**config.mk**
```make
export PLATFORM = ihp-sg13g2
export DESIGN_NAME = accum_adder_tree
export DESIGN_NICKNAME = d
export VERILOG_FILES = /design/src/rtl/accum_adder_tree.sv
export SDC_FILE = /design/constraint.sdc
export NUM_CORES = 1
export LEC_CHECK = 0
export BUFFER_PORTS_ARGS = -buffer_cell sg13g2_buf_4
export CAP_MARGIN = 20
export CORE_UTILIZATION = 45
export CTS_CLUSTER_SIZE = 5
export DETAILED_ROUTE_END_ITERATION = 12
export SLEW_MARGIN = 10
export SYNTH_ARGS = -nofsm -noshare
export SYNTH_HDL_FRONTEND = slang
export SYNTH_SLANG_ARGS = --single-unit
```
**constraint.sdc**
```tcl
create_clock -name clk -period 6.1 [get_ports clk]
set_input_delay 0.305 -clock clk [delete_from_list [all_inputs] [get_ports clk]]
set_output_delay 0.305 -clock clk [all_outputs]
set_load 0.02 [all_outputs]
```
**src/rtl/accum_adder_tree.sv**
```systemverilog
// Pipelined signed adder tree feeding a multi-beat accumulator; one result pulse per last beat.
// Optional macro ACCUM_ADDER_TREE_SAT_EN selects saturating accumulation with a sticky overflow flag.
module accum_adder_tree #(
   parameter int DATA_WIDTH  = 16,
   parameter int NUM_INPUTS  = 27,
   parameter int PIPE_STRIDE = 2,
   parameter int ACC_WIDTH   = 32
) (
   input  logic                                 clk,
   input  logic                                 rst_n,
   input  logic [DATA_WIDTH*NUM_INPUTS-1:0]     i_data,
   input  logic                                 i_valid,
   input  logic                                 i_last,
   output logic signed [ACC_WIDTH-1:0]          o_data,
   output logic                                 o_valid,
   output logic                                 o_overflow
);

   localparam int L   = $clog2(NUM_INPUTS);
   localparam int T   = (L + PIPE_STRIDE - 1) / PIPE_STRIDE - 1;
   localparam int TA  = (T > 0) ? T : 1;
   localparam int SW  = DATA_WIDTH + L;
   localparam int AW1 = ACC_WIDTH + 1;

   // Nodes are held at the final tree width; layer k sums always fit in DATA_WIDTH+k+1 bits.
   typedef logic signed [SW-1:0] node_t;

   node_t         pin [0:TA-1][0:NUM_INPUTS];
   node_t         pq  [0:TA-1][0:NUM_INPUTS];
   node_t         tree_sum;
   logic [TA-1:0] sv;
   logic [TA-1:0] sl;
   logic [TA-1:0] en;
   logic          t_valid;
   logic          t_last;

   always_comb begin : tree
      node_t cur [0:NUM_INPUTS];
      node_t nxt [0:NUM_INPUTS];
      int    n;
      int    r;
      for (int j = 0; j <= NUM_INPUTS; j++) begin
         cur[j] = '0;
         nxt[j] = '0;
      end
      for (int s = 0; s < TA; s++) begin
         for (int j = 0; j <= NUM_INPUTS; j++) begin
            pin[s][j] = '0;
         end
      end
      for (int j = 0; j < NUM_INPUTS; j++) begin
         cur[j] = {{L{i_data[(j+1)*DATA_WIDTH-1]}}, i_data[j*DATA_WIDTH +: DATA_WIDTH]};
      end
      n = NUM_INPUTS;
      r = 0;
      for (int k = 0; k < L; k++) begin
         for (int j = 0; j <= NUM_INPUTS; j++) begin
            nxt[j] = '0;
         end
         // Pairwise sums; an odd leftover operand passes straight through.
         for (int i = 0; i < (NUM_INPUTS + 1) / 2; i++) begin
            if (2 * i + 1 < n) begin
               nxt[i] = cur[2*i] + cur[2*i+1];
            end else if (2 * i < n) begin
               nxt[i] = cur[2*i];
            end
         end
         n = (n + 1) / 2;
         if (((k + 1) % PIPE_STRIDE) == 0 && k != L - 1) begin
            pin[r] = nxt;
            cur    = pq[r];
            r      = r + 1;
         end else begin
            cur = nxt;
         end
      end
      tree_sum = cur[0];
   end

   always_comb begin
      en    = '0;
      en[0] = i_valid;
      for (int s = 1; s < TA; s++) begin
         en[s] = sv[s-1];
      end
   end

   // Data registers carry no reset; they only ever load alongside a valid stage bit.
   always_ff @(posedge clk) begin
      for (int s = 0; s < T; s++) begin
         if (en[s]) begin
            pq[s] <= pin[s];
         end
      end
   end

   always_ff @(posedge clk or negedge rst_n) begin
      if (!rst_n) begin
         sv <= '0;
         sl <= '0;
      end else begin
         sv[0] <= i_valid;
         sl[0] <= i_valid & i_last;
         for (int s = 1; s < TA; s++) begin
            sv[s] <= sv[s-1];
            sl[s] <= sl[s-1];
         end
      end
   end

   // A beat is qualified by valid alone: i_last and i_data mean nothing while valid is low.
   assign t_valid = (T == 0) ? i_valid : sv[TA-1];
   assign t_last  = (T == 0) ? (i_valid & i_last) : sl[TA-1];

   logic signed [AW1-1:0]       tree_ext;
   logic signed [AW1-1:0]       addend;
   logic signed [AW1-1:0]       sum_ext;
   logic signed [ACC_WIDTH-1:0] acc;
   logic signed [ACC_WIDTH-1:0] result;
   logic                        first;

   assign tree_ext = {{(AW1-SW){tree_sum[SW-1]}}, tree_sum};
   assign addend   = first ? '0 : {acc[ACC_WIDTH-1], acc};
   assign sum_ext  = tree_ext + addend;

`ifdef ACCUM_ADDER_TREE_SAT_EN
   logic clamp;
   logic ovf;
   logic ovf_now;

   always_comb begin
      clamp  = 1'b0;
      result = sum_ext[ACC_WIDTH-1:0];
      if (sum_ext[AW1-1] != sum_ext[AW1-2]) begin
         clamp  = 1'b1;
         result = sum_ext[AW1-1] ? {1'b1, {(ACC_WIDTH-1){1'b0}}}
                                 : {1'b0, {(ACC_WIDTH-1){1'b1}}};
      end
   end

   assign ovf_now = (ovf & ~first) | clamp;

   always_ff @(posedge clk or negedge rst_n) begin
      if (!rst_n) begin
         ovf        <= 1'b0;
         o_overflow <= 1'b0;
      end else if (t_valid) begin
         ovf <= t_last ? 1'b0 : ovf_now;
         if (t_last) begin
            o_overflow <= ovf_now;
         end
      end
   end
`else
   assign result     = sum_ext[ACC_WIDTH-1:0];
   assign o_overflow = 1'b0;
`endif

   always_ff @(posedge clk or negedge rst_n) begin
      if (!rst_n) begin
         acc     <= '0;
         first   <= 1'b1;
         o_data  <= '0;
         o_valid <= 1'b0;
      end else begin
         o_valid <= t_valid & t_last;
         if (t_valid) begin
            acc   <= result;
            first <= t_last;
            if (t_last) begin
               o_data <= result;
            end
         end
      end
   end

endmodule

```
==> qor.txt, run 1 <==
Unrepaired setup endpoints after global routing = false
Post-synthesis sequential area ratio = 0.200
Slew @ Worst Pin = 0.671 ns
Fill cell count = 7792
Final Worst Setup Slack = 1.74 ns
HPWL Detailed = 99700 um
Peak VDD IR = 5.06 mV
Ys Warns = 1
Tap cells = 0
Antenna viol nets, final = 0
Routed length per placed instance = 23.1 um
Switching portion of total power = 0.433
Post-Place Setup Slack = 1.78 ns
CP arrival = 4.51 ns
Final cell count without fillers = 5100
P_sw = 6.48 mW
Vias = 30343
Crit Path Category = reg -> reg
Post-DP Area = 61700 um^2
Nets = 5536
CTS tree = done
Clock power frac = 0.130
Die span in y = 393 um
Critical path capture point type = flip-flop
I/O pin count = 470
First-pass GRT wire length = 186000 um
Area growth from synthesis to final layout = 11.5%
Final setup violation count = 0
Area contributors post-synth = dfrbpq_1, xnor2_1, o21ai_1
Main synth FF type = dfrbpq_1
Die Footprint = 155000 um^2
Largest net degree at the start of global routing = 9
Internal power = 8.50 mW
RD Place Congestion = 0.563
Post-layout min period = 4.36 ns
Worst Setup SP = pq[0][85]
GRT overflow = 0
Vias in the first global route = 30366
Setup TNS = 0 ns
Post-CTS setup buffers = 0
Synth top area share = 0.200
Worst skew pair latency = 0.28 ns
Most common cell in the synthesized netlist = xnor2_1
Initial Util = 0.454
Hold_ws = 0.183 ns
Worst-path clk slew = 0.02 ns
Final WL = 118000 um
Syn avg cell area = 11.8 um^2
Clk Tree Root Cell = buf_16
Cts repair resizes = 0
Pleak = 4260 nW
Worst hold path type = in -> reg
IO Port Bufs = 468
Status = completed
Global router's overall resource usage = 0.0968
Crit share post-route = 0.715
Core footprint = 127000 um^2
PD cells = 233 nW/um^2
Fmax = 0.229 GHz
CTS sink count = 236
Reg area = 11600 um^2
Reg2Reg Depth = 22
Max Cap Viol = 0
Diodes inserted = 0
Synth Cell Area = 57700 um^2
Worst EP required = 6.25 ns
Final Core Density = 0.506
Clock Tree Buf Depth = 3
Initial antenna violation count = 0
Distinct cells, synth = 40
Synth Instances = 4876
Slew HR = 0.732
Pins over their slew limit = 0
Share of cells above drive strength 1 = 0.112
Combinational power share = 0.624
Placed Instances = 5041
Synth area leader = dfrbpq_1
Vias per cell = 5.95
Reg2reg start = pq[0][85]
Max-fanout violation count = 0
Critical R2R Capture = pq[0][290]
Horiz. Die Dim = 393 um
Critical Path End = pq[0][290]
DR pass1 iterations = 5
Worst Hold Launch = i_last
Top cells by count, synth = xnor2_1, nor2_1, buf_1, o21ai_1, a21oi_1
Startpoint Class = flip-flop
Hold Buf Count CTS = 0
Sequential power share = 0.246
Cell area after layout = 64300 um^2
Skew final = 0.00890 ns
H-tree levels = 3
Drt drc = 0
Final Power = 15.0 mW
Area taken by multi-input logic gates = 40300 um^2
Crit-path max FO = 8
Initial DRC Count = 1494
R2R Setup Slk = 1.74 ns
Number of synthesized register bits = 236
Row count = 94
Hold Violations, Final = 0
Num CTS Buffers = 57
[cell families (layout without fill, tap and decap cells)]
| kind of cell | Yosys count | count (layout) | share of synthesized area |
|---|---|---|---|
| xor gates and xnor gates | 790 | 790 | 0.199 |
| DFF | 236 | 236 | 0.200 |
| and+or+nand+nor | 1775 | 1775 | 0.260 |
| muxes | 85 | 85 | 0.0267 |
| other | 2 | 167 | 0.000252 |
| buffers and inverters | 767 | 826 | 0.101 |
| AOI/OAI and AO/OA | 1221 | 1221 | 0.213 |
[cells in the final DEF (no fill, tap or decap), types with 2 or more instances in the layout]
cell type / Yosys / final
and3_2: 2 / 2
o21ai_1: 457 / 457
inv_1: 179 / 180
a21o_1: 120 / 120
nand2_1: 417 / 417
or3_1: 26 / 26
xor2_1: 137 / 137
a221oi_1: 98 / 98
and2_1: 122 / 122
nor2_1: 562 / 562
and4_1: 15 / 15
dfrbpq_1: 236 / 236
a21oi_1: 434 / 434
nand3b_1: 16 / 16
or2_1: 103 / 103
nand2b_1: 94 / 94
nor4_1: 25 / 25
nand3_1: 140 / 140
nand4_1: 44 / 44
or4_1: 8 / 8
nor2b_1: 39 / 39
nor2_2: 5 / 5
xnor2_1: 653 / 653
a22oi_1: 97 / 97
buf_16: 0 / 57
mux2_1: 85 / 85
nand2_2: 6 / 6
nor4_2: 5 / 5
a21oi_2: 14 / 14
tiehi: 1 / 166
buf_4: 26 / 468
buf_1: 465 / 120
nor3_1: 106 / 106
nor3_2: 8 / 8
nor2b_2: 2 / 2
and3_1: 29 / 29
[cell type report]
| type | count | area share |
|---|---|---|
| timing repair buffer | 588 | 0.119 |
| inverter | 179 | 0.0151 |
| clock inverter | 1 | 0.0000846 |
| tie | 167 | 0.0188 |
| clock buffer | 58 | 0.0406 |
| sequential | 236 | 0.180 |
| multi-input combinational | 3871 | 0.627 |
[critical path, stage by stage (launching register included)]
cell	delay, ns
dfrbpq_1	0.24
xnor2_1	0.16
xnor2_1	0.19
mux2_1	0.20
o21ai_1	0.22
a221oi_1	0.25
o21ai_1	0.17
a221oi_1	0.25
a221oi_1	0.34
nand4_1	0.17
and3_1	0.14
and2_1	0.12
a21o_1	0.13
a221oi_1	0.27
a221oi_1	0.15
o21ai_1	0.16
o21ai_1	0.07
a221oi_1	0.41
nor2_2	0.14
a22oi_1	0.12
nand4_1	0.12
xnor2_1	0.12
a21oi_1	0.08
[state kept, by name, indices dropped and copies added, names as in the netlist]
register and cells:
o_data 32, acc 32, sv 2, pq 166
sl 2, first 1, o_valid 1
[metal layers]
| layer | GRT usage | vias to the layer above | wire (um) |
|---|---|---|---|
| Metal5 | 0 | - | 5 |
| Metal4 | 0 | 2 | 1820 |
| Metal3 | 0.168 | 400 | 55100 |
| Metal2 | 0.223 | 13324 | 60900 |
| Metal1 | - | 16617 | - |
[how the worst min path moves through the flow]
stage	to	slack, ns	cells past startpoint
floorplan	sl[1]	0.18	0
global placement	sl[1]	0.19	0
detailed placement	sl[1]	0.19	0
CTS	sl[0]	0.12	2
global route	sl[0]	0.11	2
finish	sl[0]	0.18	2
[power by group through the flow]
stage / combinational [mW] / sequential (mW) / clock [mW]
3_3_place_gp: 9.21 / 3.70 / 0
6_report: 9.35 / 3.69 / 1.95
5_1_grt: 10.5 / 3.79 / 2.04
3_5_place_dp: 9.35 / 3.72 / 0
4_1_cts: 9.38 / 3.71 / 1.97
2_1_floorplan: 8.39 / 3.32 / 0
No activity file was read; power rests on OpenSTA's default activity.
==> run 2: changes to the inputs <==
==> constraint.sdc (replaced) <==
create_clock -name clk -period 4.55 [get_ports clk]
set_input_delay 0.2275 -clock clk [delete_from_list [all_inputs] [get_ports clk]]
set_output_delay 0.2275 -clock clk [all_outputs]
set_load 0.02 [all_outputs]
==> run 2 against run 1 <==
Count of clock-buffer cells in the layout is the same. Core utilization is essentially flat. Total power grew 35%. Clock skew grew 0.0036 ns. Routed wire length grew 0.93%. Final cell count grew 0.14%. First-iteration DRC count shrank 4.6%.
==> qor.txt, run 2 (same netlist as run 1, synthesis figures left out) <==
Number of flip-flops under the largest register name = 166
Unrepaired setup endpoints after global routing = false
RD Place Congestion = 0.563
Final Core Density = 0.507
Critical Path End = pq[0][290]
Die span in y = 393 um
I/O pin count = 470
CP arrival = 4.20 ns
DR WL Metal4 = 2250 um
Horiz. Die Dim = 393 um
Worst Setup SP = pq[0][106]
GRT overflow = 0
Critical R2R Capture = pq[0][290]
Antenna viol nets, final = 0
Worst-path clk slew = 0.02 ns
Fmax = 0.247 GHz
Initial Util = 0.454
Vias per cell = 6.01
PD cells = 314 nW/um^2
Slew @ Worst Pin = 0.541 ns
Setup TNS = 0 ns
Hold Buf Count CTS = 0
Row count = 94
Startpoint Class = flip-flop
Reg2Reg Depth = 24
Worst skew pair latency = 0.28 ns
Area growth from synthesis to final layout = 11.6%
H-tree levels = 3
First-pass GRT wire length = 186000 um
Critical path capture point type = flip-flop
Slew HR = 0.784
Diodes inserted = 0
Clk Tree Root Cell = buf_16
Vias = 30672
Cell area after layout = 64400 um^2
Drt drc = 0
Core footprint = 127000 um^2
Combinational power share = 0.626
Largest net degree at the start of global routing = 9
WL Metal2 = 61100 um
HPWL Detailed = 100000 um
CTS tree = done
CTS sink count = 236
Reg with most FFs = pq
Initial antenna violation count = 0
Sequential power share = 0.244
Reg2reg start = pq[0][106]
Commonest non-fill, non-tap cell in the layout = xnor2_1
Share of cells above drive strength 1 = 0.112
Global router's overall resource usage = 0.0973
Biggest regs = pq: 166 flops, acc: 32 flops, o_data: 32 flops
R2R Setup Slk = 0.50 ns
P_sw = 8.78 mW
Max Cap Viol = 0
Internal power = 11.5 mW
IO Port Bufs = 468
Crit share post-route = 0.889
Worst hold path type = in -> reg
Switching portion of total power = 0.434
Fill cell count = 7702
Clock Tree Buf Depth = 3
Worst EP required = 4.70 ns
Metal3 WL = 55600 um
Die Footprint = 155000 um^2
Nets = 5543
Final setup violation count = 0
Final WL = 119000 um
Post-layout min period = 4.05 ns
Max-fanout violation count = 0
Vias in the first global route = 30281
Most frequent cells in the layout = xnor2_1, nor2_1, buf_4
Peak VDD IR = 13.3 mV
Status = completed
Pins over their slew limit = 0
Post-DP Area = 61700 um^2
Clock power frac = 0.130
Num CTS Buffers = 57
Initial DRC Count = 1426
Crit Path Category = reg -> reg
Top Metal Used = Metal5
Hold Violations, Final = 0
Pleak = 4270 nW
DR pass1 iterations = 8
Cts repair resizes = 0
Crit-path max FO = 7
Skew final = 0.0125 ns
Routed length per placed instance = 23.3 um
Tap cells = 0
-- run 2: cell types whose count changed in the layout (fill, tap and decap cells not counted) --
| cell | change |
|---|---|
| buf_1 | +5 |
| buf_2 | +2 |
-- run 2: cell type report --
| class | count | area [um^2] | area share |
|---|---|---|---|
| clock buffers | 58 | 2610 | 0.0405 |
| repair buffers | 595 | 7720 | 0.120 |
| clock inverters | 1 | 5.44 | 0.0000845 |
| tie cells | 167 | 1210 | 0.0188 |
| inverters | 179 | 974 | 0.0151 |
| multi-input cells | 3871 | 40300 | 0.626 |
| flip-flops and latches | 236 | 11600 | 0.180 |
-- run 2: metrics by stage --
stage               total power, mW  hold WS [ns]  cells  setup WS, ns
floorplan                      15.7         0.184   5041          1.04
global placement               17.3         0.192   5044         0.404
detailed placement             17.6         0.184   5044         0.280
CTS                            20.3        0.0611   5103         0.242
global route                   22.0        0.0562   5107        0.0331
finish                         20.2         0.111   5107         0.504
-- run 2: repair_timing --
action / CTS / global route
setup buffers: 0 / 4
setup endpoints to repair: 0 / 3
hold endpoints to repair: 0 / 0
-- run 2: power by group through the flow --
stage          clock network [mW]  registers, mW  logic (mW)
3_3_place_gp                    0           4.96        12.4
2_1_floorplan                   0           4.44        11.3
5_1_grt                      2.75           5.08        14.2
6_report                     2.63           4.95        12.7
3_5_place_dp                    0           4.99        12.6
4_1_cts                      2.65           4.97        12.6
-- run 2: worst min path at each step --
stage	endpoint	slack, ns	cells after the start	from
after floorplan	sl[1]	0.18	0	sl[0]
after global placement	sl[1]	0.19	0	sl[0]
after detailed placement	sl[1]	0.18	0	sl[0]
after CTS	sl[0]	0.06	2	i_last
after global routing	sl[0]	0.06	2	i_last
final	sl[0]	0.11	2	i_last
-- run 2: per-layer routing --
metal   vias to the layer above  global-route usage
Metal4                        2                   0
Metal2                    13587               0.225
Metal3                      459               0.169
Metal1                    16624                   -
Metal5                        -                   0
-- run 2: worst max-delay path, stage by stage (launching register included) --
cell and delay (ns):
dfrbpq_1 0.24, xnor2_1 0.16, xnor2_1 0.19, mux2_1 0.20, o21ai_1 0.20, a221oi_1 0.24, o21ai_1 0.17, a221oi_1 0.11
buf_2 0.13, a221oi_1 0.29, nand4_1 0.17, and3_1 0.14, and2_1 0.12, a21o_1 0.13, a221oi_1 0.28, a221oi_1 0.14
o21ai_1 0.16, o21ai_1 0.07, a221oi_1 0.14, buf_2 0.14, nand2_2 0.08, a22oi_1 0.10, nand4_1 0.12, xnor2_1 0.12
a21oi_1 0.08
==> run 3: changes to the inputs <==
--- a/config.mk
+++ b/config.mk
@@ -7,7 +7,7 @@
 export LEC_CHECK = 0
 export BUFFER_PORTS_ARGS = -buffer_cell sg13g2_buf_4
 export CAP_MARGIN = 20
-export CORE_UTILIZATION = 45
+export CORE_UTILIZATION = 35
 export CTS_CLUSTER_SIZE = 5
 export DETAILED_ROUTE_END_ITERATION = 12
 export SLEW_MARGIN = 10
==> run 3 against run 2 <==
Routed wire length grew 3.5%. First-iteration DRC count grew 25%. Setup slack lost 0.0023 ns. Via count shrank 0.45%. Non-clock buffer count grew 6. Sequential power is essentially flat. Core utilization shrank 11 points. Critical path depth grew 1. Final area is essentially flat. Global-route usage shrank 1.7 points. Die area grew 26%. Clock power is essentially flat. Critical endpoint unchanged. Largest cell class unchanged. Largest power group unchanged.
==> qor.txt, run 3 (same netlist as run 1, synthesis figures left out) <==
Status = completed
Most frequent cells in the layout = xnor2_1, nor2_1, buf_4
Row count = 107
GRT Metal4 Usage = 0.000877
Worst-path clk slew = 0.02 ns
Final setup violation count = 0
RD Place Congestion = 0.576
Vias in the first global route = 30137
DR pass1 iterations = 5
Startpoint Class = flip-flop
Slew @ Worst Pin = 0.588 ns
Grt Metal3 use = 0.134
Final cell count without fillers = 5113
Vias per cell = 5.97
Fmax = 0.247 GHz
Diodes inserted = 0
Die span in y = 441 um
Metal2 Track Usage GR = 0.190
GRT overflow = 0
Worst hold path type = in -> async
Max Cap Viol = 0
Final WL = 123000 um
GRT Max-Usage Layer = Metal2
Crit Path Category = reg -> reg
Clock Tree Buf Depth = 3
Slew HR = 0.766
Final Power = 20.4 mW
Initial DRC Count = 1789
Largest net degree at the start of global routing = 9
Initial Util = 0.352
IO Port Bufs = 468
CP arrival = 4.21 ns
Initial antenna violation count = 1
Clk Tree Root Cell = buf_16
Share of cells above drive strength 1 = 0.112
Final Worst Setup Slack = 0.502 ns
Antenna viol nets, final = 0
Max-fanout violation count = 0
Global router's overall resource usage = 0.0801
Fill cell count = 10581
Critical path capture point type = flip-flop
Number of flip-flops under the largest register name = 166
Pins over their slew limit = 0
Post-layout min period = 4.05 ns
Worst skew pair latency = 0.29 ns
Routed length per placed instance = 24.1 um
Crit-path max FO = 7
First-pass GRT wire length = 191000 um
Skew final = 0.00773 ns
Placed Instances = 5047
Hold Violations, Final = 0
Cell area after layout = 64400 um^2
PD cells = 317 nW/um^2
Post-DP Area = 61800 um^2
Crit share post-route = 0.890
Worst EP required = 4.71 ns
H-tree levels = 3
Num CTS Buffers = 57
Vias = 30535
Die Footprint = 194000 um^2
Unrepaired setup endpoints after global routing = false
Core footprint = 164000 um^2
Pleak = 6580 nW
Peak VDD IR = 11.1 mV
Tap cells = 0
Reg2reg start = pq[0][85]
Biggest regs = pq: 166 flops, acc: 32 flops, o_data: 32 flops
Horiz. Die Dim = 441 um
CTS tree = done
Nets = 5549
Reg with most FFs = pq
Commonest non-fill, non-tap cell in the layout = xnor2_1
Area growth from synthesis to final layout = 11.7%
Setup TNS = 0 ns
Worst Setup SP = pq[0][85]
HPWL Detailed = 105000 um
Drt drc = 0
I/O pin count = 470
CTS sink count = 236
Post-Place Setup Slack = 0.169 ns
==> run 3: through the flow <==
stage / utilization / hold slack, ns
3_5_place_dp: 0.377 / 0.185
3_3_place_gp: 0.377 / 0.186
4_1_cts: 0.392 / 0.0502
2_1_floorplan: - / 0.184
5_1_grt: 0.393 / 0.0672
6_report: 0.393 / 0.132
==> run 3: layout make-up <==
cell class / instances / area [um^2] / area share
clock buffer: 58 / 2610 / 0.0405
timing repair buffer: 601 / 7760 / 0.120
clock inverter: 1 / 5.44 / 0.0000845
inverter: 179 / 974 / 0.0151
sequential: 236 / 11600 / 0.179
tie: 167 / 1210 / 0.0188
multi-input combinational: 3871 / 40300 / 0.626
==> run 3: final timing paths <==
| path | end | slack, ns | cells after the start |
|---|---|---|---|
| max | pq[0][290] | 0.50 | 25 |
| min | o_data[7] | 0.13 | 1 |
| max reg2reg | pq[0][290] | 0.50 | 25 |
| min reg2reg | sl[1] | 0.19 | 0 |
| max in group asynchronous | acc[20] | 3.33 | 6 |
| min in group clk | sl[0] | 0.13 | 2 |
==> run 3: repair_timing <==
action                     4_1_cts  5_1_grt
resized for setup                0        0
setup buffers                    0        7
setup endpoints to repair        0        3
hold buffers                     0        0
==> run 3: critical path, stage by stage (launching register included) <==
cell,delay [ns]
dfrbpq_1,0.24
xnor2_1,0.16
xnor2_1,0.19
mux2_1,0.20
o21ai_1,0.21
a221oi_1,0.24
o21ai_1,0.17
a221oi_1,0.11
buf_2,0.12
a221oi_1,0.29
nand4_1,0.15
and3_1,0.15
and2_1,0.12
a21o_1,0.13
a221oi_1,0.14
buf_2,0.13
a221oi_1,0.07
o21ai_1,0.16
o21ai_1,0.07
a221oi_1,0.30
buf_1,0.16
nand3_1,0.08
and2_1,0.10
nand4_1,0.05
xnor2_1,0.09
a21oi_1,0.07
==> run 3: where the power goes <==
part           internal, mW  total [mW]  switching [mW]
clock                  1.83        2.63           0.788
sequential             4.22        4.94           0.724
combinational          5.44        12.8            7.39
total                  11.5        20.4            8.90
==> run 3: layer usage <==
metal   part of all wire  wire length, um
Metal5          0.000041                5
Metal4             0.023             2850
Metal3              0.45            55900
Metal2              0.52            64400
